Note: the PDK is modified. The flow below ran on IHP SG13G2 with a modified .lib file, in which the cells' delays, pin capacitances and power were randomly rescaled. The results are therefore not those of the original IHP SG13G2. The other PDK files (.lef, .gds, wire RC) are unchanged.

<file path="config.mk">
export PLATFORM = ihp-sg13g2
export DESIGN_NAME = fht_io_seq
export DESIGN_NICKNAME = d
export VERILOG_FILES = /design/src/rtl/fht_io_seq_pkg.sv /design/src/rtl/fht_io_seq_skid_buf.sv /design/src/rtl/fht_io_seq.sv
export SDC_FILE = /design/constraint.sdc
export NUM_CORES = 1
export LEC_CHECK = 0
export BUFFER_PORTS_ARGS = -buffer_cell sg13g2_buf_1
export CORE_UTILIZATION = 57
export DETAILED_ROUTE_END_ITERATION = 10
export LIB_FILES = /design/modified/sg13g2_stdcell_typ_1p20V_25C.lib
export PLACE_DENSITY = 0.83
export SLEW_MARGIN = 20
export SYNTH_ARGS = -nofsm -noshare
export SYNTH_HDL_FRONTEND = slang
export SYNTH_SLANG_ARGS = --single-unit
</file>
<file path="constraint.sdc">
create_clock -name iCLK -period 2.8 [get_ports iCLK]
set_input_delay 0.56 -clock iCLK [delete_from_list [all_inputs] [get_ports iCLK]]
set_output_delay 0.56 -clock iCLK [all_outputs]
set_load 0.02 [all_outputs]
</file>
<file path="src/rtl/fht_io_seq_pkg.sv">
// Shared FHT definitions: default bank address and sample widths, the
// frame-length derivation and the I/O sequencer state encoding.
package fht_io_seq_pkg;

  // Default bank address width; one frame spans four banks of 2^A_BIT words.
  localparam int FHT_A_BIT = 8;
  // Default sample width.
  localparam int FHT_D_BIT = 16;

  // Frame length in samples for a given bank address width.
  function automatic int fht_frame_len(input int a_bit);
    return 32'sd4 << a_bit;
  endfunction

  // I/O sequencer states.
  typedef enum logic [2:0] {
    ST_LOAD      = 3'd0,
    ST_START     = 3'd1,
    ST_WAIT_BUSY = 3'd2,
    ST_WAIT_DONE = 3'd3,
    ST_UNLOAD    = 3'd4
  } fht_io_state_e;

endpackage

</file>
<file path="src/rtl/fht_io_seq_skid_buf.sv">
// fht_skid_buf: 2-entry FIFO that absorbs read data returning from the bank
// RAM while the downstream consumer stalls.
// Ports:
//   clk, rst_n          clock, asynchronous active-low reset
//   push, push_data     write one entry (caller guarantees not full)
//   pop                 drop the head entry (caller guarantees not empty)
//   head_data           current head entry
//   count               occupancy, 0..2
module fht_skid_buf #(
  parameter int W = 17
) (
  input  logic         clk,
  input  logic         rst_n,
  input  logic         push,
  input  logic [W-1:0] push_data,
  input  logic         pop,
  output logic [W-1:0] head_data,
  output logic [1:0]   count
);

  logic [W-1:0] mem_r [2];
  logic         wr_ptr_r;
  logic         rd_ptr_r;
  logic [1:0]   cnt_r;

  // Storage, pointers and occupancy update.
  always_ff @(posedge clk or negedge rst_n) begin
    if (!rst_n) begin
      mem_r[0] <= {W{1'b0}};
      mem_r[1] <= {W{1'b0}};
      wr_ptr_r <= 1'b0;
      rd_ptr_r <= 1'b0;
      cnt_r    <= 2'd0;
    end else begin
      if (push) begin
        mem_r[wr_ptr_r] <= push_data;
        wr_ptr_r        <= ~wr_ptr_r;
      end
      if (pop) begin
        rd_ptr_r <= ~rd_ptr_r;
      end
      case ({push, pop})
        2'b10:   cnt_r <= cnt_r + 2'd1;
        2'b01:   cnt_r <= cnt_r - 2'd1;
        default: cnt_r <= cnt_r;
      endcase
    end
  end

  assign head_data = mem_r[rd_ptr_r];
  assign count     = cnt_r;

endmodule

</file>
<file path="src/rtl/fht_io_seq.sv">
// fht_io_seq: frame sequencer around the FHT core. Loads one frame of N
// samples into the four bank RAMs, pulses oSTART to the transform control,
// waits for it to go busy and then idle again, and streams the frame back
// out in natural index order.
// Ports:
//   iCLK, iRESET                         clock, async active-low reset
//   iDATA/iVALID/oREADY                  input sample stream
//   oWR_BANK/oWR_ADDR/oWR_DATA/oWE       bank RAM write port
//   oSTART/iRDY                          transform control handshake
//   oRD_BANK/oRD_ADDR/iRD_DATA           bank RAM read port (1-cycle latency)
//   oDATA/oVALID/oLAST/iREADY            result stream
//   oBUSY                                high whenever not loading
module fht_io_seq
  import fht_io_seq_pkg::*;
#(
  parameter int A_BIT = FHT_A_BIT,
  parameter int D_BIT = FHT_D_BIT
) (
  input  logic             iCLK,
  input  logic             iRESET,
  input  logic [D_BIT-1:0] iDATA,
  input  logic             iVALID,
  output logic             oREADY,
  output logic [1:0]       oWR_BANK,
  output logic [A_BIT-1:0] oWR_ADDR,
  output logic [D_BIT-1:0] oWR_DATA,
  output logic             oWE,
  output logic             oSTART,
  input  logic             iRDY,
  output logic [1:0]       oRD_BANK,
  output logic [A_BIT-1:0] oRD_ADDR,
  input  logic [D_BIT-1:0] iRD_DATA,
  output logic [D_BIT-1:0] oDATA,
  output logic             oVALID,
  output logic             oLAST,
  input  logic             iREADY,
  output logic             oBUSY
);

  localparam int N   = fht_frame_len(A_BIT);
  localparam int K_W = A_BIT + 2;
  localparam logic [K_W-1:0] LAST_IDX = K_W'(N - 1);
  localparam logic [K_W-1:0] ONE_IDX  = K_W'(1);

  fht_io_state_e  state_r;
  logic [K_W-1:0] wr_idx_r;
  logic [K_W-1:0] rd_idx_r;
  logic           issue_done_r;
  logic           inflight_r;
  logic           inflight_last_r;

  logic           accept_s;
  logic           issue_s;
  logic           pop_s;
  logic           buf_valid_s;
  logic [2:0]     pending_s;
  logic [1:0]     buf_cnt_s;
  logic [D_BIT:0] buf_head_s;

  // Handshake decode and read-issue throttle. A read may be issued when the
  // entries that will occupy the buffer next cycle (current occupancy plus
  // the read in flight, minus the entry leaving now) leave room for it.
  always_comb begin
    accept_s    = 1'b0;
    issue_s     = 1'b0;
    pop_s       = 1'b0;
    buf_valid_s = 1'b0;
    pending_s   = 3'd0;
    if (state_r == ST_LOAD) begin
      // Gating with iRESET keeps oWE low while reset is asserted.
      accept_s = iVALID & iRESET;
    end else begin
      accept_s = 1'b0;
    end
    if (state_r == ST_UNLOAD) begin
      buf_valid_s = (buf_cnt_s != 2'd0);
      pop_s       = buf_valid_s & iREADY;
      pending_s   = {1'b0, buf_cnt_s} + {2'b00, inflight_r} - {2'b00, pop_s};
      issue_s     = !issue_done_r && (pending_s < 3'd2);
    end else begin
      buf_valid_s = 1'b0;
      pop_s       = 1'b0;
      issue_s     = 1'b0;
    end
  end

  // Sequencer state, load/read counters and the read-in-flight tracker.
  always_ff @(posedge iCLK or negedge iRESET) begin
    if (!iRESET) begin
      state_r         <= ST_LOAD;
      wr_idx_r        <= {K_W{1'b0}};
      rd_idx_r        <= {K_W{1'b0}};
      issue_done_r    <= 1'b0;
      inflight_r      <= 1'b0;
      inflight_last_r <= 1'b0;
    end else begin
      inflight_r      <= issue_s;
      inflight_last_r <= issue_s && (rd_idx_r == LAST_IDX);
      case (state_r)
        ST_LOAD: begin
          if (accept_s) begin
            // Counter wraps to 0 after the last sample of the frame.
            wr_idx_r <= wr_idx_r + ONE_IDX;
            if (wr_idx_r == LAST_IDX) begin
              state_r <= ST_START;
            end
          end
        end
        ST_START: begin
          state_r <= ST_WAIT_BUSY;
        end
        ST_WAIT_BUSY: begin
          if (!iRDY) begin
            state_r <= ST_WAIT_DONE;
          end
        end
        ST_WAIT_DONE: begin
          if (iRDY) begin
            state_r <= ST_UNLOAD;
          end
        end
        ST_UNLOAD: begin
          if (issue_s) begin
            rd_idx_r <= rd_idx_r + ONE_IDX;
            if (rd_idx_r == LAST_IDX) begin
              issue_done_r <= 1'b1;
            end
          end
          // The last sample leaving the buffer ends the frame.
          if (pop_s && buf_head_s[D_BIT]) begin
            state_r      <= ST_LOAD;
            issue_done_r <= 1'b0;
          end
        end
        default: begin
          state_r <= ST_LOAD;
        end
      endcase
    end
  end

  // Read data returns one cycle after issue, tagged with its last flag.
  fht_skid_buf #(
    .W(D_BIT + 1)
  ) u_skid_buf (
    .clk       (iCLK),
    .rst_n     (iRESET),
    .push      (inflight_r),
    .push_data ({inflight_last_r, iRD_DATA}),
    .pop       (pop_s),
    .head_data (buf_head_s),
    .count     (buf_cnt_s)
  );

  assign oREADY   = (state_r == ST_LOAD);
  assign oWE      = accept_s;
  assign oWR_BANK = wr_idx_r[1:0];
  assign oWR_ADDR = wr_idx_r[K_W-1:2];
  assign oWR_DATA = accept_s ? iDATA : {D_BIT{1'b0}};
  assign oSTART   = (state_r == ST_START);
  assign oRD_BANK = rd_idx_r[1:0];
  assign oRD_ADDR = rd_idx_r[K_W-1:2];
  assign oVALID   = buf_valid_s;
  assign oDATA    = buf_valid_s ? buf_head_s[D_BIT-1:0] : {D_BIT{1'b0}};
  assign oLAST    = buf_valid_s & buf_head_s[D_BIT];
  assign oBUSY    = (state_r != ST_LOAD);

endmodule
</file>
<file path="ihp-sg13g2_excerpts/config.mk">
# Excerpt of ihp-sg13g2/config.mk
# The design's config.mk overrides what is set with ?=.
export DONT_USE_CELLS += \
sg13g2_lgcp_1 \
sg13g2_sighold \
sg13g2_slgcp_1 \
sg13g2_dfrbp_2
export IO_PLACER_V ?= Metal2
export IO_PLACER_H ?= Metal3
export MIN_ROUTING_LAYER    ?= Metal2
export MAX_ROUTING_LAYER    ?= Metal5
</file>
<file path="ihp-sg13g2_excerpts/tech.lef">
# Excerpt of ihp-sg13g2/lef/sg13g2_tech.lef
LAYER Metal2
  TYPE ROUTING ;
  DIRECTION VERTICAL ;
  PITCH 0.48 ;
  WIDTH 0.20 ;
END Metal2
LAYER Metal3
  TYPE ROUTING ;
  DIRECTION HORIZONTAL ;
  PITCH 0.42 ;
  WIDTH 0.20 ;
END Metal3
LAYER Metal4
  TYPE ROUTING ;
  DIRECTION VERTICAL ;
  PITCH 0.48 ;
  WIDTH 0.20 ;
END Metal4
LAYER Metal5
  TYPE ROUTING ;
  DIRECTION HORIZONTAL ;
  PITCH 0.42 ;
  WIDTH 0.20 ;
END Metal5
# Excerpt of ihp-sg13g2/lef/sg13g2_stdcell.lef
SITE CoreSite
  CLASS CORE ;
  SIZE 0.48 BY 3.78 ;
END CoreSite
</file>
<file path="ihp-sg13g2_excerpts/setRC.tcl">
# Excerpt of ihp-sg13g2/setRC.tcl
# kohm/um and pF/um, for estimates until the routed wires are extracted.
set_layer_rc -layer Metal2 -resistance 2.53519E-03 -capacitance 1.69121E-04
set_layer_rc -layer Metal3 -resistance 1.54329E-03 -capacitance 1.82832E-04
set_layer_rc -layer Metal4 -resistance 6.31424E-04 -capacitance 1.66454E-04
set_layer_rc -layer Metal5 -resistance 6.84051E-04 -capacitance 8.57431E-05
set_wire_rc -signal -resistance 2.07259E-03 -capacitance 1.73072E-04
set_wire_rc -clock -resistance 2.48603E-03 -capacitance 1.44812E-04
</file>
<file path="ihp-sg13g2_excerpts/modified/cells.lib">
/* modified .lib: these are not the original PDK's values */
/* Excerpt of the modified library that the flow read. It holds, for a selection of cell families,
   the type with the most total area after synthesis (run 1). It also covers part of the worst setup
   path after synthesis (run 1). Delay tables are given for some arcs of that path, cut to the rows
   and columns near its slews and loads. Further tables are examples, with their first few index
   points only. Everything else is left out. */
/* /design/modified/sg13g2_stdcell_typ_1p20V_25C.lib (modified) */
library (sg13g2_stdcell_typ_1p20V_25C) {
  delay_model : table_lookup;
  capacitive_load_unit (1,pf);
  leakage_power_unit : "1pW";
  time_unit : "1ns";
  voltage_unit : "1V";
  input_threshold_pct_fall : 50;
  input_threshold_pct_rise : 50;
  nom_voltage : 1.2;
  output_threshold_pct_fall : 50;
  output_threshold_pct_rise : 50;
  slew_lower_threshold_pct_fall : 20;
  slew_lower_threshold_pct_rise : 20;
  slew_upper_threshold_pct_fall : 80;
  slew_upper_threshold_pct_rise : 80;
  power_lut_template (POWER_7x7ds1) {
    variable_1 : input_transition_time;
    variable_2 : total_output_net_capacitance;
  }
  lu_table_template (TIMING_DELAY_7x7ds1) {
    variable_1 : input_net_transition;
    variable_2 : total_output_net_capacitance;
  }
  power_lut_template (passive_POWER_7x1ds1) {
    variable_1 : input_transition_time;
  }
  cell (sg13g2_a21oi_1) {
    area : 9.072;
    cell_leakage_power : 59.528;
    pin (Y) {
      direction : "output";
      function : "!((A1*A2)+B1)";
      timing () {
        related_pin : "A1";
        timing_sense : negative_unate;
        timing_type : combinational;
        cell_rise (TIMING_DELAY_7x7ds1) {
          index_1 ("0.0186, 0.0966, 0.174");
          index_2 ("0.001, 0.0234, 0.039");
          values ( \
            "0.0600451, 0.22874, 0.343982", \
            "0.0929892, 0.270287, 0.386072", \
            "0.111023, 0.305219, 0.422477" \
          );
        }
      }
    }
    pin (A1) {
      direction : "input";
      capacitance : 0.00289336;
    }
    pin (A2) {
      direction : "input";
      capacitance : 0.00292751;
    }
    pin (B1) {
      direction : "input";
      capacitance : 0.00276316;
    }
  }
  cell (sg13g2_and2_1) {
    area : 9.072;
    cell_leakage_power : 79.8138;
    pin (X) {
      direction : "output";
      function : "(A*B)";
      timing () {
        related_pin : "B";
        timing_sense : positive_unate;
        timing_type : combinational;
        cell_rise (TIMING_DELAY_7x7ds1) {
          index_1 ("0.0966, 0.174, 0.3294, 0.6408");
          index_2 ("0.001, 0.0234");
          values ( \
            "0.19135, 0.322258", \
            "0.230977, 0.364137", \
            "0.288136, 0.426042", \
            "0.366403, 0.518854" \
          );
        }
      }
    }
    pin (A) {
      direction : "input";
      capacitance : 0.00221203;
    }
    pin (B) {
      direction : "input";
      capacitance : 0.00220642;
    }
  }
  cell (sg13g2_buf_1) {
    area : 7.2576;
    cell_leakage_power : 86.0473;
    pin (X) {
      direction : "output";
      function : "A";
    }
    pin (A) {
      direction : "input";
      capacitance : 0.00192388;
    }
  }
  cell (sg13g2_buf_8) {
    area : 23.5872;
    pin (X) {
      direction : "output";
      function : "A";
      timing () {
        related_pin : "A";
        timing_sense : positive_unate;
        timing_type : combinational;
        cell_fall (TIMING_DELAY_7x7ds1) {
          index_1 ("0.0186, 0.0966");
          index_2 ("0.001, 0.1872, 0.312");
          values ( \
            "0.0996045, 0.203163, 0.259597", \
            "0.158313, 0.263783, 0.320312" \
          );
        }
      }
    }
    pin (A) {
      direction : "input";
      capacitance : 0.00728091;
    }
  }
  cell (sg13g2_dfrbpq_1) {
    area : 48.9888;
    cell_leakage_power : 505.411;
    pin (Q) {
      direction : "output";
      function : "IQ";
      timing () {
        related_pin : "CLK";
        timing_sense : non_unate;
        timing_type : rising_edge;
        cell_fall (TIMING_DELAY_7x7ds1) {
          index_1 ("0.0186, 0.0966");
          index_2 ("0.001, 0.0234");
          values ( \
            "0.260742, 0.353409", \
            "0.324301, 0.417182" \
          );
        }
      }
    }
    pin (CLK) {
      direction : "input";
      capacitance : 0.00307434;
      internal_power () {
        rise_power (passive_POWER_7x1ds1) {
          index_1 ("0.0186, 0.0966");
          values ( \
            "0.00806416, 0.00778216" \
          );
        }
      }
    }
    pin (D) {
      direction : "input";
      capacitance : 0.00157578;
    }
    pin (RESET_B) {
      direction : "input";
      capacitance : 0.00564619;
    }
    ff (IQ,IQN) {
      clear : "RESET_B'";
      clocked_on : "CLK";
      next_state : "D";
    }
  }
  cell (sg13g2_inv_1) {
    area : 5.4432;
    cell_leakage_power : 28.9815;
    pin (Y) {
      direction : "output";
      function : "!(A)";
      timing () {
        related_pin : "A";
        timing_sense : negative_unate;
        timing_type : combinational;
        cell_rise (TIMING_DELAY_7x7ds1) {
          index_1 ("0.0186, 0.0966, 0.174");
          index_2 ("0.001, 0.0234");
          values ( \
            "0.0386616, 0.159606", \
            "0.0748868, 0.239473", \
            "0.0929835, 0.302736" \
          );
        }
      }
    }
    pin (A) {
      direction : "input";
      capacitance : 0.00289612;
    }
  }
  cell (sg13g2_mux2_1) {
    area : 18.144;
    cell_leakage_power : 155.194;
    pin (X) {
      direction : "output";
      function : "(!S*A0)+(S*A1)";
      timing () {
        related_pin : "A0";
        timing_sense : positive_unate;
        timing_type : combinational;
        cell_rise (TIMING_DELAY_7x7ds1) {
          index_1 ("0.0186, 0.0966, 0.174");
          index_2 ("0.001, 0.0234");
          values ( \
            "0.0987584, 0.187037", \
            "0.143152, 0.231846", \
            "0.173361, 0.263172" \
          );
        }
      }
      internal_power () {
        related_pin : "S";
        rise_power (POWER_7x7ds1) {
          index_1 ("0.0186, 0.0966, 0.174");
          index_2 ("0.001, 0.0234");
          values ( \
            "0.0087137, 0.00907908", \
            "0.00862601, 0.00897286", \
            "0.00859606, 0.00887494" \
          );
        }
      }
    }
    pin (A0) {
      direction : "input";
      capacitance : 0.00239127;
    }
    pin (A1) {
      direction : "input";
      capacitance : 0.00248076;
    }
    pin (S) {
      direction : "input";
      capacitance : 0.00434327;
    }
  }
  cell (sg13g2_nand3_1) {
    area : 9.072;
    cell_leakage_power : 70.6197;
    pin (Y) {
      direction : "output";
      function : "!(A*B*C)";
      timing () {
        related_pin : "A";
        timing_sense : negative_unate;
        timing_type : combinational;
        cell_rise (TIMING_DELAY_7x7ds1) {
          index_1 ("0.0186, 0.0966");
          index_2 ("0.001, 0.0234, 0.039");
          values ( \
            "0.0294614, 0.102795, 0.15252", \
            "0.0566883, 0.152223, 0.203547" \
          );
        }
      }
    }
    pin (A) {
      direction : "input";
      capacitance : 0.00325414;
    }
    pin (B) {
      direction : "input";
      capacitance : 0.00340072;
    }
    pin (C) {
      direction : "input";
      capacitance : 0.00336646;
    }
  }
  cell (sg13g2_nor2_1) {
    area : 7.2576;
    pin (Y) {
      direction : "output";
      function : "!(A+B)";
      timing () {
        related_pin : "A";
        timing_sense : negative_unate;
        timing_type : combinational;
        cell_rise (TIMING_DELAY_7x7ds1) {
          index_1 ("0.0186, 0.0966");
          index_2 ("0.001, 0.0234");
          values ( \
            "0.0503375, 0.2075", \
            "0.0787327, 0.244848" \
          );
        }
      }
    }
    pin (A) {
      direction : "input";
      capacitance : 0.00349678;
    }
    pin (B) {
      direction : "input";
      capacitance : 0.00335692;
    }
  }
  cell (sg13g2_nor2b_1) {
    area : 9.072;
    cell_leakage_power : 71.6419;
    pin (Y) {
      direction : "output";
      function : "!(A+!B_N)";
    }
    pin (A) {
      direction : "input";
      capacitance : 0.003362;
    }
    pin (B_N) {
      direction : "input";
      capacitance : 0.00260582;
    }
  }
  cell (sg13g2_o21ai_1) {
    area : 9.072;
    cell_leakage_power : 69.652;
    pin (Y) {
      direction : "output";
      function : "!((A1+A2)*B1)";
      timing () {
        related_pin : "A1";
        timing_sense : negative_unate;
        timing_type : combinational;
        cell_rise (TIMING_DELAY_7x7ds1) {
          index_1 ("0.0186, 0.0966");
          index_2 ("0.001, 0.0234, 0.039");
          values ( \
            "0.0802098, 0.268352, 0.397181", \
            "0.114418, 0.307238, 0.436406" \
          );
        }
      }
    }
    pin (A1) {
      direction : "input";
      capacitance : 0.00414701;
    }
    pin (A2) {
      direction : "input";
      capacitance : 0.00410894;
    }
    pin (B1) {
      direction : "input";
      capacitance : 0.00394784;
    }
  }
  cell (sg13g2_or3_1) {
    area : 12.7008;
    pin (X) {
      direction : "output";
      function : "(A+B+C)";
      timing () {
        related_pin : "A";
        timing_sense : positive_unate;
        timing_type : combinational;
        cell_fall (TIMING_DELAY_7x7ds1) {
          index_1 ("0.0186, 0.0966, 0.174");
          index_2 ("0.001, 0.0234");
          values ( \
            "0.195459, 0.305626", \
            "0.23516, 0.345556", \
            "0.262876, 0.37501" \
          );
        }
      }
    }
    pin (A) {
      direction : "input";
      capacitance : 0.00264611;
    }
    pin (B) {
      direction : "input";
      capacitance : 0.00257818;
    }
    pin (C) {
      direction : "input";
      capacitance : 0.00245114;
    }
  }
  cell (sg13g2_or4_1) {
    area : 14.5152;
    cell_leakage_power : 88.1174;
    pin (X) {
      direction : "output";
      function : "(A+B+C+D)";
    }
    pin (A) {
      direction : "input";
      capacitance : 0.00263961;
    }
    pin (B) {
      direction : "input";
      capacitance : 0.00254709;
    }
    pin (C) {
      direction : "input";
      capacitance : 0.00251368;
    }
    pin (D) {
      direction : "input";
      capacitance : 0.00242994;
    }
  }
  cell (sg13g2_xor2_1) {
    area : 14.5152;
    cell_leakage_power : 138.613;
    pin (X) {
      direction : "output";
      function : "(A^B)";
      timing () {
        related_pin : "A";
        timing_sense : non_unate;
        timing_type : combinational;
        cell_rise (TIMING_DELAY_7x7ds1) {
          index_1 ("0.0186, 0.0966");
          index_2 ("0.001, 0.0234");
          values ( \
            "0.0922001, 0.299347", \
            "0.137123, 0.351314" \
          );
        }
      }
      internal_power () {
        related_pin : "B";
        rise_power (POWER_7x7ds1) {
          index_1 ("0.0186, 0.0966, 0.174");
          index_2 ("0.001, 0.0234, 0.039");
          values ( \
            "0.00660518, 0.00621598, 0.00601477", \
            "0.00595742, 0.00590582, 0.00577582", \
            "0.00581274, 0.00583243, 0.00573702" \
          );
        }
      }
    }
    pin (A) {
      direction : "input";
      capacitance : 0.00557291;
    }
    pin (B) {
      direction : "input";
      capacitance : 0.00498154;
    }
  }
}
</file>
The following results are with the modified .lib, not the original.
Cells and area after synthesis (run 1), for the excerpt's cell types

Cells by type:

| cell type        | count | total area (µm²) |
|---|---|---|
| dfrbpq_1         | 64    | 3135.3 |
| mux2_1           | 35    | 635.0 |
| xor2_1           | 13    | 188.7 |
| a21oi_1          | 20    | 181.4 |
| and2_1           | 19    | 172.4 |
| nor2b_1          | 17    | 154.2 |
| nor2_1           | 19    | 137.9 |
| nand3_1          | 11    | 99.8 |
| buf_1            | 12    | 87.1 |
| inv_1            | 10    | 54.4 |
| o21ai_1          | 3     | 27.2 |
| buf_8            | 1     | 23.6 |
| or4_1            | 1     | 14.5 |
| or3_1            | 1     | 12.7 |
| other types (17) | 60    | 671.3 |
| total            | 286   | 5595.6 |

Cell delays on the worst setup path before layout (run 1)

OpenSTA, ideal clock, no wires.

Kind: reg-to-output
Clock arrival at the launching flip-flop: 0.0000 ns

Arcs:

| cell type | timing arc | edges        | input transition (ns) | output load (pF) | cell delay (ns) |
|---|---|---|---|---|---|
| dfrbpq_1  | CLK -> Q   | rise -> fall | 0.0000                | 0.0072           | 0.2710 |
| buf_8     | A -> X     | fall -> fall | 0.0543                | 0.0311           | 0.1434 |
| or3_1     | A -> X     | fall -> fall | 0.0447                | 0.0030           | 0.2186 |
| buf_4     | A -> X     | fall -> fall | 0.0512                | 0.0365           | 0.1624 |
| nor2_1    | A -> Y     | fall -> rise | 0.0680                | 0.0039           | 0.0894 |
| buf_1     | A -> X     | rise -> rise | 0.0784                | 0.0431           | 0.3101 |
| and2_1    | B -> X     | rise -> rise | 0.2895                | 0.0200           | 0.3894 |

Data arrival time: 1.5844 ns
Required time: 2.2400 ns
Slack: 0.6556 ns

The following results are with the modified .lib, not the original.
==> results.toml, run 1 <==
[status]
status = "finished, violations left"
violations = "max-fanout violations"

[clocking]
clock-sinks = 64
clock_tree.buffer_depth = 2
insertion_delay_ps = 520
cts_root_buf = "buf_4"
cts_tree = "done"
cts_hold_buf = 0
cts_buffers = 17
clk_pin_slew_worst_paths_ps = 50
htree_num_levels = 4

[power]
p_switching_uw = 354
p_leak_uw = 0.155
power_density_nw_per_um2 = 281
internal_power_uw = 1540
seqPwrFrac_pct = 51.1
switching_share_pct = 18.7
power_frac_clock_pct = 41.4
power_frac_comb_pct = 7.4
irDropWorstVdd_v = 0.00363

[detailed_routing]
drt_first_iter_violations = 153
wl_metal4_um = 150
drc_errors = 0
drt-metal2-wl_mm = 6.06
metal3WireLength_mm = 4.29
drtAntennaViolNets = 0
viasPerCell = 5.87
finalWirelength_mm = 10.5
routedWlPerCell_um = 25.6
firstDrtPassIters = 4
num_vias = 2408

[finish]
diodes = 0
drive_gt1_share_pct = 5.85
instances_no_fill = 410
final_nets = 449
final_area_um2 = 6750
area_delta_synth_final_pct = 20.6

[global_routing]
gr-usage-all-layers_pct = 8.34
grt_pass1_wl_mm = 16.6
overflow = 0
grt_max_degree = 17
grt_pass1_vias = 2583
antenna_found_initial = 0

[timing]
fin_crit_sh_pct = 95.8
hold_viol = 0
setup_viol = 0
slew_viol_final = 0
relSlewSlack_pct = 83.9
min_period_ps = 2680
tightest_slew_ps = 404
skew_ps = 3.47
drv_fanout = 1
fmax_mhz = 373
rsz0062_at_grt = "yes"

[floorplan]
die_area_um2 = 18000
io_pins = 95
rows = 25
core-area_um2 = 9300
initial_core_util_pct = 60.2
dieWidth_um = 134
taps = 0
die_h_um = 134

[yosys]
syn_inst = 286
yosys-top-cells-area = "dfrbpq_1 (56%), mux2_1 (11%), xor2_1 (3.4%)"
muxShareOfSynthArea_pct = 11.3
synth_commonest_cells = "dfrbpq_1 (64), mux2_1 (35), a21oi_1 (20)"
avgSynthCellArea_um2 = 19.6
yosysWarnings = 1
synth-compound-area-share_pct = 4.41
synth_flop_cell = "dfrbpq_1"
synthSimpleGateAreaFrac_pct = 18.1
syn-num-nets = 323
synth_area_um2 = 5600
yosysSeqAreaShare_pct = 56.0
yosys.area.top_type = "dfrbpq_1"
yosysMostFrequentCell = "dfrbpq_1"
synth_top_cell_area_share_pct = 56.0
ys_types = 31
yosys.area_share.xor_xnor_pct = 6.23
synth-seq-cells = 64
synth_comb_area_leader = "simple AND/OR/NAND/NOR gates"

[setup_path]
r2r_end = "rd_idx_r[1]"
endpoint_kind = "output pin"
worst-path-max-fanout = 8
r2r_slack_ps = 600
setup.worst_path.end = "oWR_DATA[2]"
r2r_cells = 6
crit_path_start_kind = "register"
timing_worst_setup_path_type = "register to output pin"
worstPathRequired_ps = 2240
cp.arrival_ps = 2120
critical_path.startpoint = "state_r[0]"
rr_startpoint = "state_r[1]"

[placement]
place.gp.congestion = 0.486
dp_hpwl_mm = 8.37
portBuffers = 94
dpl.cell_count = 392
placed_area_um2 = 6330

[job]
cap_violations = 0

[hold_path]
hold_class = "input pin to register"
[critical path, stage by stage, from the launching register on]
cell,delay [ps]
dfrbpq_1,370
or3_2,370
nor2_2,190
buf_4,260
and2_1,200
buf_1,220
[routing by layer]
metal,vias to the layer above,global-route usage (%),share of wire [%]
Metal3,32,12.4,41
Metal2,1094,22.1,58
Metal1,1282,-,-
Metal5,-,0,0
Metal4,0,0.0785,1.4
[metrics by stage]
step                      util, %  hold WS (ps)  setup TNS [ps]  power [µW]  worst slack [ps]
after global routing         72.6           288            -221        1970             -33.1
after floorplan                 -           471               0        1050               656
after CTS                    72.4           315               0        1910              31.5
after global placement       68.1           476               0        1120               396
after detailed placement     68.1           482               0        1130               316
final                        72.6           330               0        1890               117
[area by class of cell]
type / instances / area, µm²
clock buffers: 17 / 392
fillers: 405 / 2550
inverters: 10 / 54.4
multi-input cells: 194 / 2250
flip-flops and latches: 64 / 3140
repair buffers: 125 / 916
[registers in the layout (all words and copies together), names as in the netlist]
name,flops
u_skid_buf.wr_ptr_r,1
rd_idx_r,10
inflight_r,1
u_skid_buf.count,2
issue_done_r,1
wr_idx_r,10
inflight_last_r,1
state_r,3
u_skid_buf.mem_r,34
u_skid_buf.rd_ptr_r,1
[what timing repair did]
item	CTS	global route
hold endpoints to repair	0	0
gates resized for setup	3	2
endpoints found under the setup margin	15	27
setup buffers	0	1
[power by group through the flow]
stage          Clock [µW]  Combinational [µW]  Sequential [µW]
2_1_floorplan           0                42.9             1000
3_3_place_gp            0                 136              981
3_5_place_dp            0                 142              984
4_1_cts               798                 143              969
5_1_grt               842                 151              975
6_report              785                 140              969
[worst min path at each step]
stage	end	cells after the start	startpoint	slack [ps]
global route	u_skid_buf.mem_r[20]	2	iRD_DATA[3]	290
finish	u_skid_buf.mem_r[20]	2	iRD_DATA[3]	330
detailed placement	u_skid_buf.mem_r[33]	1	inflight_last_r	480
global placement	u_skid_buf.mem_r[33]	1	inflight_last_r	480
CTS	u_skid_buf.mem_r[20]	2	iRD_DATA[3]	310
floorplan	u_skid_buf.mem_r[33]	1	u_skid_buf.mem_r[33]	470
[layout by cell type (no fill, tap or decap), drive strengths merged, types with 13 or more instances in the layout]
master / netlist / final
buf: 18 / 142
dfrbpq: 64 / 64
mux2: 35 / 35
a21oi: 20 / 20
nor2: 20 / 20
and2: 19 / 19
nor2b: 17 / 17
xor2: 13 / 13
[logic make-up after synthesis]
group	Yosys count
compound gates	26
flops	64
xor+xnor	24
buf+inv	28
mux	35
simple gates	109
Note: power is estimated with default switching activity, not from simulation.
==> run 2, diff against run 1 <==
- REMOVE_ABC_BUFFERS: not set -> 1
- SKIP_LAST_GASP: not set -> 1
The following results are with the modified .lib, not the original.
==> run 2 against run 1 <==
Setup slack got worse by 38 ps. Clock skew rose by 0.65 ps. The flow still finishes with violations (max-fanout violations). Register-to-register slack improved by 110 ps. Via count rose by 2.1%. Cell area rose by 1.1%. Combinational power barely moved. Largest power group unchanged. Non-clock buffer count rose by 9.
==> results.toml, run 2 (synthesis gave the netlist of run 1 again) <==
[finish]
final_nets = 458
drive_gt1_share_pct = 5.97
diodes = 0
final_util_pct = 73.4
fill_cells = 418
reg.largest.list = "u_skid_buf.mem_r x34, rd_idx_r x10, wr_idx_r x10"
largest_register_ffs = 34
area_delta_synth_final_pct = 22.0
final_cell_mix = "buf_1 (131), dfrbpq_1 (64), mux2_1 (35), a21oi_1 (20), and2_1 (19)"
final_common_cell = "buf_1"
top_register = "u_skid_buf.mem_r"

[placement]
place.gp.congestion = 0.533
dp_slack_ps = 206
dp_hpwl_mm = 8.44
portBuffers = 94

[detailed_routing]
drt-metal2-wl_mm = 6.12
finalWirelength_mm = 10.7
routedWlPerCell_um = 25.5
metal3WireLength_mm = 4.47
drt_first_iter_violations = 179
viasPerCell = 5.87
num_vias = 2459
firstDrtPassIters = 4
drtAntennaViolNets = 0
wl_metal4_um = 104
drc_errors = 0

[setup_path]
cp.arrival_ps = 2160
endpoint_kind = "output pin"
path_cells = "or3_2 > nor2_2 > buf_1 > and2_1 > buf_1"
worstPathRequired_ps = 2240
slowest_delay_ps = 400
crit_path_start_kind = "register"
r2r_slack_ps = 710
r2r_cells = 6
rr_startpoint = "state_r[1]"
worst-path-max-fanout = 6
worst_path_max_delay_cell = "dfrbpq_1"
critPathMostFrequentCell = "buf_1"
r2r_end = "rd_idx_r[2]"
timing_worst_setup_path_type = "register to output pin"

[clocking]
cts_buffers = 17
insertion_delay_ps = 520
cts_root_buf = "buf_4"
htree_num_levels = 4
clock_tree.buffer_depth = 2
cts_tree = "done"
cts_hold_buf = 0
clock-sinks = 64
clk_pin_slew_worst_paths_ps = 60

[timing]
tightest_slew_ps = 395
setup_viol = 0
drv_fanout = 1
skew_ps = 4.12
setup_ws_ps = 79.7
min_period_ps = 2720
relSlewSlack_pct = 84.2
fin_crit_sh_pct = 97.2
hold_viol = 0
fmax_mhz = 368
slew_viol_final = 0

[floorplan]
io_pins = 95
core-area_um2 = 9300
initial_core_util_pct = 60.2
taps = 0
die_area_um2 = 18000
rows = 25
dieWidth_um = 134
die_h_um = 134

[global_routing]
gr-usage-all-layers_pct = 8.47
grt_pass1_vias = 2565
top_usage_layer = "Metal2"
metal4_usage_pct = 0
grt.metal3_usage_pct = 12.9
grt_max_degree = 17
grtUsagemetal2_pct = 22.0
antenna_found_initial = 0
grt_pass1_wl_mm = 17.0
overflow = 0

[hold_path]
hold_class = "input pin to register"
hold_depth = 2
min_from = "iRD_DATA[9]"
hold_end = "u_skid_buf.mem_r[26]"

[power]
p_leak_uw = 0.150
irDropWorstVdd_v = 0.00221
power_density_nw_per_um2 = 278

[job]
cap_violations = 0

[status]
status = "finished, violations left"
violations = "max-fanout violations"
-- run 2: metal layers --
metal / share of wire, % / vias up
Metal1: - / 1295
Metal5: 0 / -
Metal4: 0.97 / 0
Metal3: 42 / 27
Metal2: 57 / 1137
-- run 2: per-stage QoR --
stage | total power (µW) | instances | area (µm²) | hold slack (ps) | setup TNS (ps)
after floorplan | 1050 | 268 | 5430 | 471 | 0
after global placement | 1120 | 392 | 6330 | 479 | 0
after detailed placement | 1130 | 392 | 6330 | 486 | 0
after CTS | 1900 | 409 | 6730 | 318 | 0
after global routing | 1960 | 419 | 6820 | 300 | -80.0
final | 1890 | 419 | 6820 | 332 | 0
-- run 2: where the power goes --
group / switching (µW) / internal, µW / total (µW)
registers: 33.3 / 939 / 972
logic: 85.0 / 57.5 / 143
clock network: 233 / 546 / 779
total: 351 / 1540 / 1890
-- run 2: worst max path at each step --
stage	from	slack (ps)	to
3_3_place_gp	iRESET	280	u_skid_buf.mem_r[13]
4_1_cts	state_r[2]	40	oWR_DATA[7]
5_1_grt	state_r[2]	-60	oWR_DATA[13]
2_1_floorplan	state_r[2]	350	oWR_DATA[0]
6_report	state_r[2]	80	oWR_DATA[13]
3_5_place_dp	iRESET	210	u_skid_buf.mem_r[13]
-- run 2: timing repair --
action / in CTS / in global routing
pin swaps: 0 / 2
endpoints found under the setup margin: 11 / 23
setup buffers: 0 / 10
gates resized for setup: 2 / 3
-- run 2: final cells by class --
class / instances / area [µm²] / share of cell area, %
Clock buffer: 17 / 392 / 5.74
Timing Repair Buffer: 134 / 992 / 14.5
Sequential cell: 64 / 3140 / 45.9
Inverter: 10 / 54.4 / 0.798
Multi-Input combinational cell: 194 / 2250 / 33.0
-- run 2: worst max-delay path, delay by kind of cell, from the launching register on --
family	cells	cell delay (ps)
and+or+nand+nor	3	770
buffers and inverters	2	470
DFF	1	400
==> run 3, diff against run 2 <==
- ABC_AREA: not set -> 1
- CORE_UTILIZATION: 57 -> 56
The following results are with the modified .lib, not the original.
==> run 3 against run 2 <==
The flow still finishes with violations (max-fanout violations). Hold slack gained 26 ps. Flip-flop and latch count unchanged. Non-clock buffer count is 7 lower. Utilization decreased by 1.4 points. Sequential power grew 16%. Global-route usage shrank 0.18 points. First-iteration DRC count is 11% lower. Clock power increased by 1%. Critical endpoint is now oLAST. Routed wire length decreased by 2.2%. Clock skew shrank 1.5 ps. Largest cell class unchanged. Largest power group unchanged. Setup slack gained 130 ps.
==> results.toml, run 3 <==
[setup_path]
worst_path_max_delay_cell = "dfrbpq_1"
critPathMostFrequentCell = "buf_1"
slowest_delay_ps = 530
path_cells = "buf_1 > nand2b_1 > o21ai_1 > nor2_2 > buf_1"
timing_worst_setup_path_type = "register to output pin"
crit_path_start_kind = "register"
worst-path-max-fanout = 8
worstPathRequired_ps = 2240
endpoint_kind = "output pin"
cp.arrival_ps = 2030

[detailed_routing]
metal3WireLength_mm = 4.24
drc_errors = 0
num_vias = 2592
maxUsedRoutingLayer = "Metal4"
routedWlPerCell_um = 22.1
viasPerCell = 5.48
firstDrtPassIters = 4
drtAntennaViolNets = 0
wl_metal4_um = 136
drt-metal2-wl_mm = 6.08
finalWirelength_mm = 10.5
drt_first_iter_violations = 160

[yosys]
synth-seq-cells = 64
ys_types = 22
yosys.area.top_type = "dfrbpq_1"
yosysSeqAreaShare_pct = 57.4
synth_commonest_cells = "nand2_1 (90), dfrbpq_1 (64), o21ai_1 (40)"
avgSynthCellArea_um2 = 16.0
yosysMostFrequentCell = "nand2_1"
synth_flop_cell = "dfrbpq_1"
synth_area_um2 = 5460
synth_top_cell_area_share_pct = 57.4
yosysWarnings = 1
syn_inst = 341
yosys-top-cells-area = "dfrbpq_1 (57%), nand2_1 (12%), o21ai_1 (6.6%)"

[timing]
fin_crit_sh_pct = 92.5
hold_viol = 0
slew_viol_final = 0
min_period_ps = 2590
fmax_mhz = 386
setup_viol = 0
skew_ps = 2.66
rsz0062_at_grt = "no"
finalSetupTns_ps = 0
fin_hold_ws_ps = 358
setup_ws_ps = 210
drv_fanout = 1
tightest_slew_ps = 408
relSlewSlack_pct = 83.7

[finish]
diodes = 0
drive_gt1_share_pct = 7.19
largest_register_ffs = 34
final_nets = 512
final_cell_mix = "buf_1 (123), nand2_1 (90), dfrbpq_1 (64), o21ai_1 (40), inv_1 (32)"
top_register = "u_skid_buf.mem_r"
reg.largest.list = "u_skid_buf.mem_r x34, rd_idx_r x10, wr_idx_r x10"
area_delta_synth_final_pct = 22.7
final_common_cell = "buf_1"

[floorplan]
die_h_um = 134
dieWidth_um = 134
rows = 25
io_pins = 95
core-area_um2 = 9300
die_area_um2 = 17900
initial_core_util_pct = 58.7
taps = 0

[global_routing]
overflow = 0
antenna_found_initial = 0
grt_max_degree = 17
gr-usage-all-layers_pct = 8.29
grt_pass1_wl_mm = 16.3
grt_pass1_vias = 2586

[clocking]
cts_root_buf = "buf_4"
htree_num_levels = 4
cts_tree = "done"
clock-sinks = 64
clk_pin_slew_worst_paths_ps = 60
insertion_delay_ps = 530
cts_buffers = 17
clock_tree.buffer_depth = 2

[power]
irDropWorstVdd_v = 0.00253
power_frac_comb_pct = 23.6
switching_share_pct = 28.9
p_switching_uw = 723
seqPwrFrac_pct = 45.0
power_frac_clock_pct = 31.5
power_density_nw_per_um2 = 374
internal_power_uw = 1780
p_leak_uw = 0.158

[placement]
place.gp.congestion = 0.489
portBuffers = 94
dp_hpwl_mm = 8.33
dp_slack_ps = 396

[status]
violations = "max-fanout violations"
status = "finished, violations left"

[hold_path]
hold_class = "input pin to register"

[job]
cap_violations = 0
[run 3: cell types whose count changed after synthesis, sizes merged, moves of 5 or more]
cell   delta
o21ai    +37
nor2b     +5
buf       -6
nor2      -9
and2     -19
nand4     -5
inv      +26
nand2    +81
nor4     -10
xor2      -6
mux2     -35
[run 3: worst max-delay path: cells and delay by family, from the launching register on]
family / cells / cell delay (ps)
and+or+nand+nor: 2 / 260
DFF: 1 / 530
AOI/OAI and AO/OA: 1 / 110
buffers and inverters: 2 / 600
[run 3: area by class of cell]
class | count | area (µm²)
sequential | 64 | 3140
fill | 442 | 2600
multi-input combinational | 229 | 2030
timing repair buffer | 127 | 929
clock buffer | 17 | 392
inverter | 36 | 207
[run 3: path summary, 6_finish.rpt]
kind	from	endpoint	slack (ps)	cells after the start
max	u_skid_buf.rd_ptr_r	oLAST	210	5
min	iRD_DATA[14]	u_skid_buf.mem_r[14]	360	3
max reg2reg	state_r[2]	inflight_last_r	650	10
min reg2reg	u_skid_buf.mem_r[8]	u_skid_buf.mem_r[8]	490	2
max in group asynchronous	iRESET	u_skid_buf.mem_r[2]	970	4
min in group asynchronous	iRESET	rd_idx_r[8]	490	1
[run 3: layer usage]
layer / up-vias / track usage [%]
Metal5: - / 0
Metal4: 0 / 0
Metal3: 45 / 12.4
Metal2: 1148 / 21.9
Metal1: 1399 / -
[run 3: power by group through the flow]
stage	combinational (µW)	sequential, µW	clock [µW]
after global routing	656	1140	842
after detailed placement	580	1140	0
after CTS	585	1120	798
final	590	1130	788
after global placement	564	1130	0
after floorplan	344	1150	0
[run 3: cell families after synthesis]
kind of cell    Yosys count  synth area share [%]
compound gates           63                  10.6
flops                    64                  57.4
simple gates            148                  21.9
xor+xnor                 18                  4.79
buf+inv                  48                  5.32
[run 3: what timing repair did]
action / 4_1_cts / 5_1_grt
pin swaps: 0 / 1
setup buffers: 1 / 1
resized for setup: 0 / 5
endpoints found under the setup margin: 11 / 17
hold buffers: 0 / 0
[run 3: stage by stage]
step	power [µW]	utilization, %	cell area [µm²]	std cells
2_1_floorplan	1500	-	5370	329
3_3_place_gp	1700	67.5	6280	454
3_5_place_dp	1720	67.5	6280	454
4_1_cts	2510	71.8	6680	472
5_1_grt	2640	72.0	6700	473
6_report	2500	72.0	6700	473
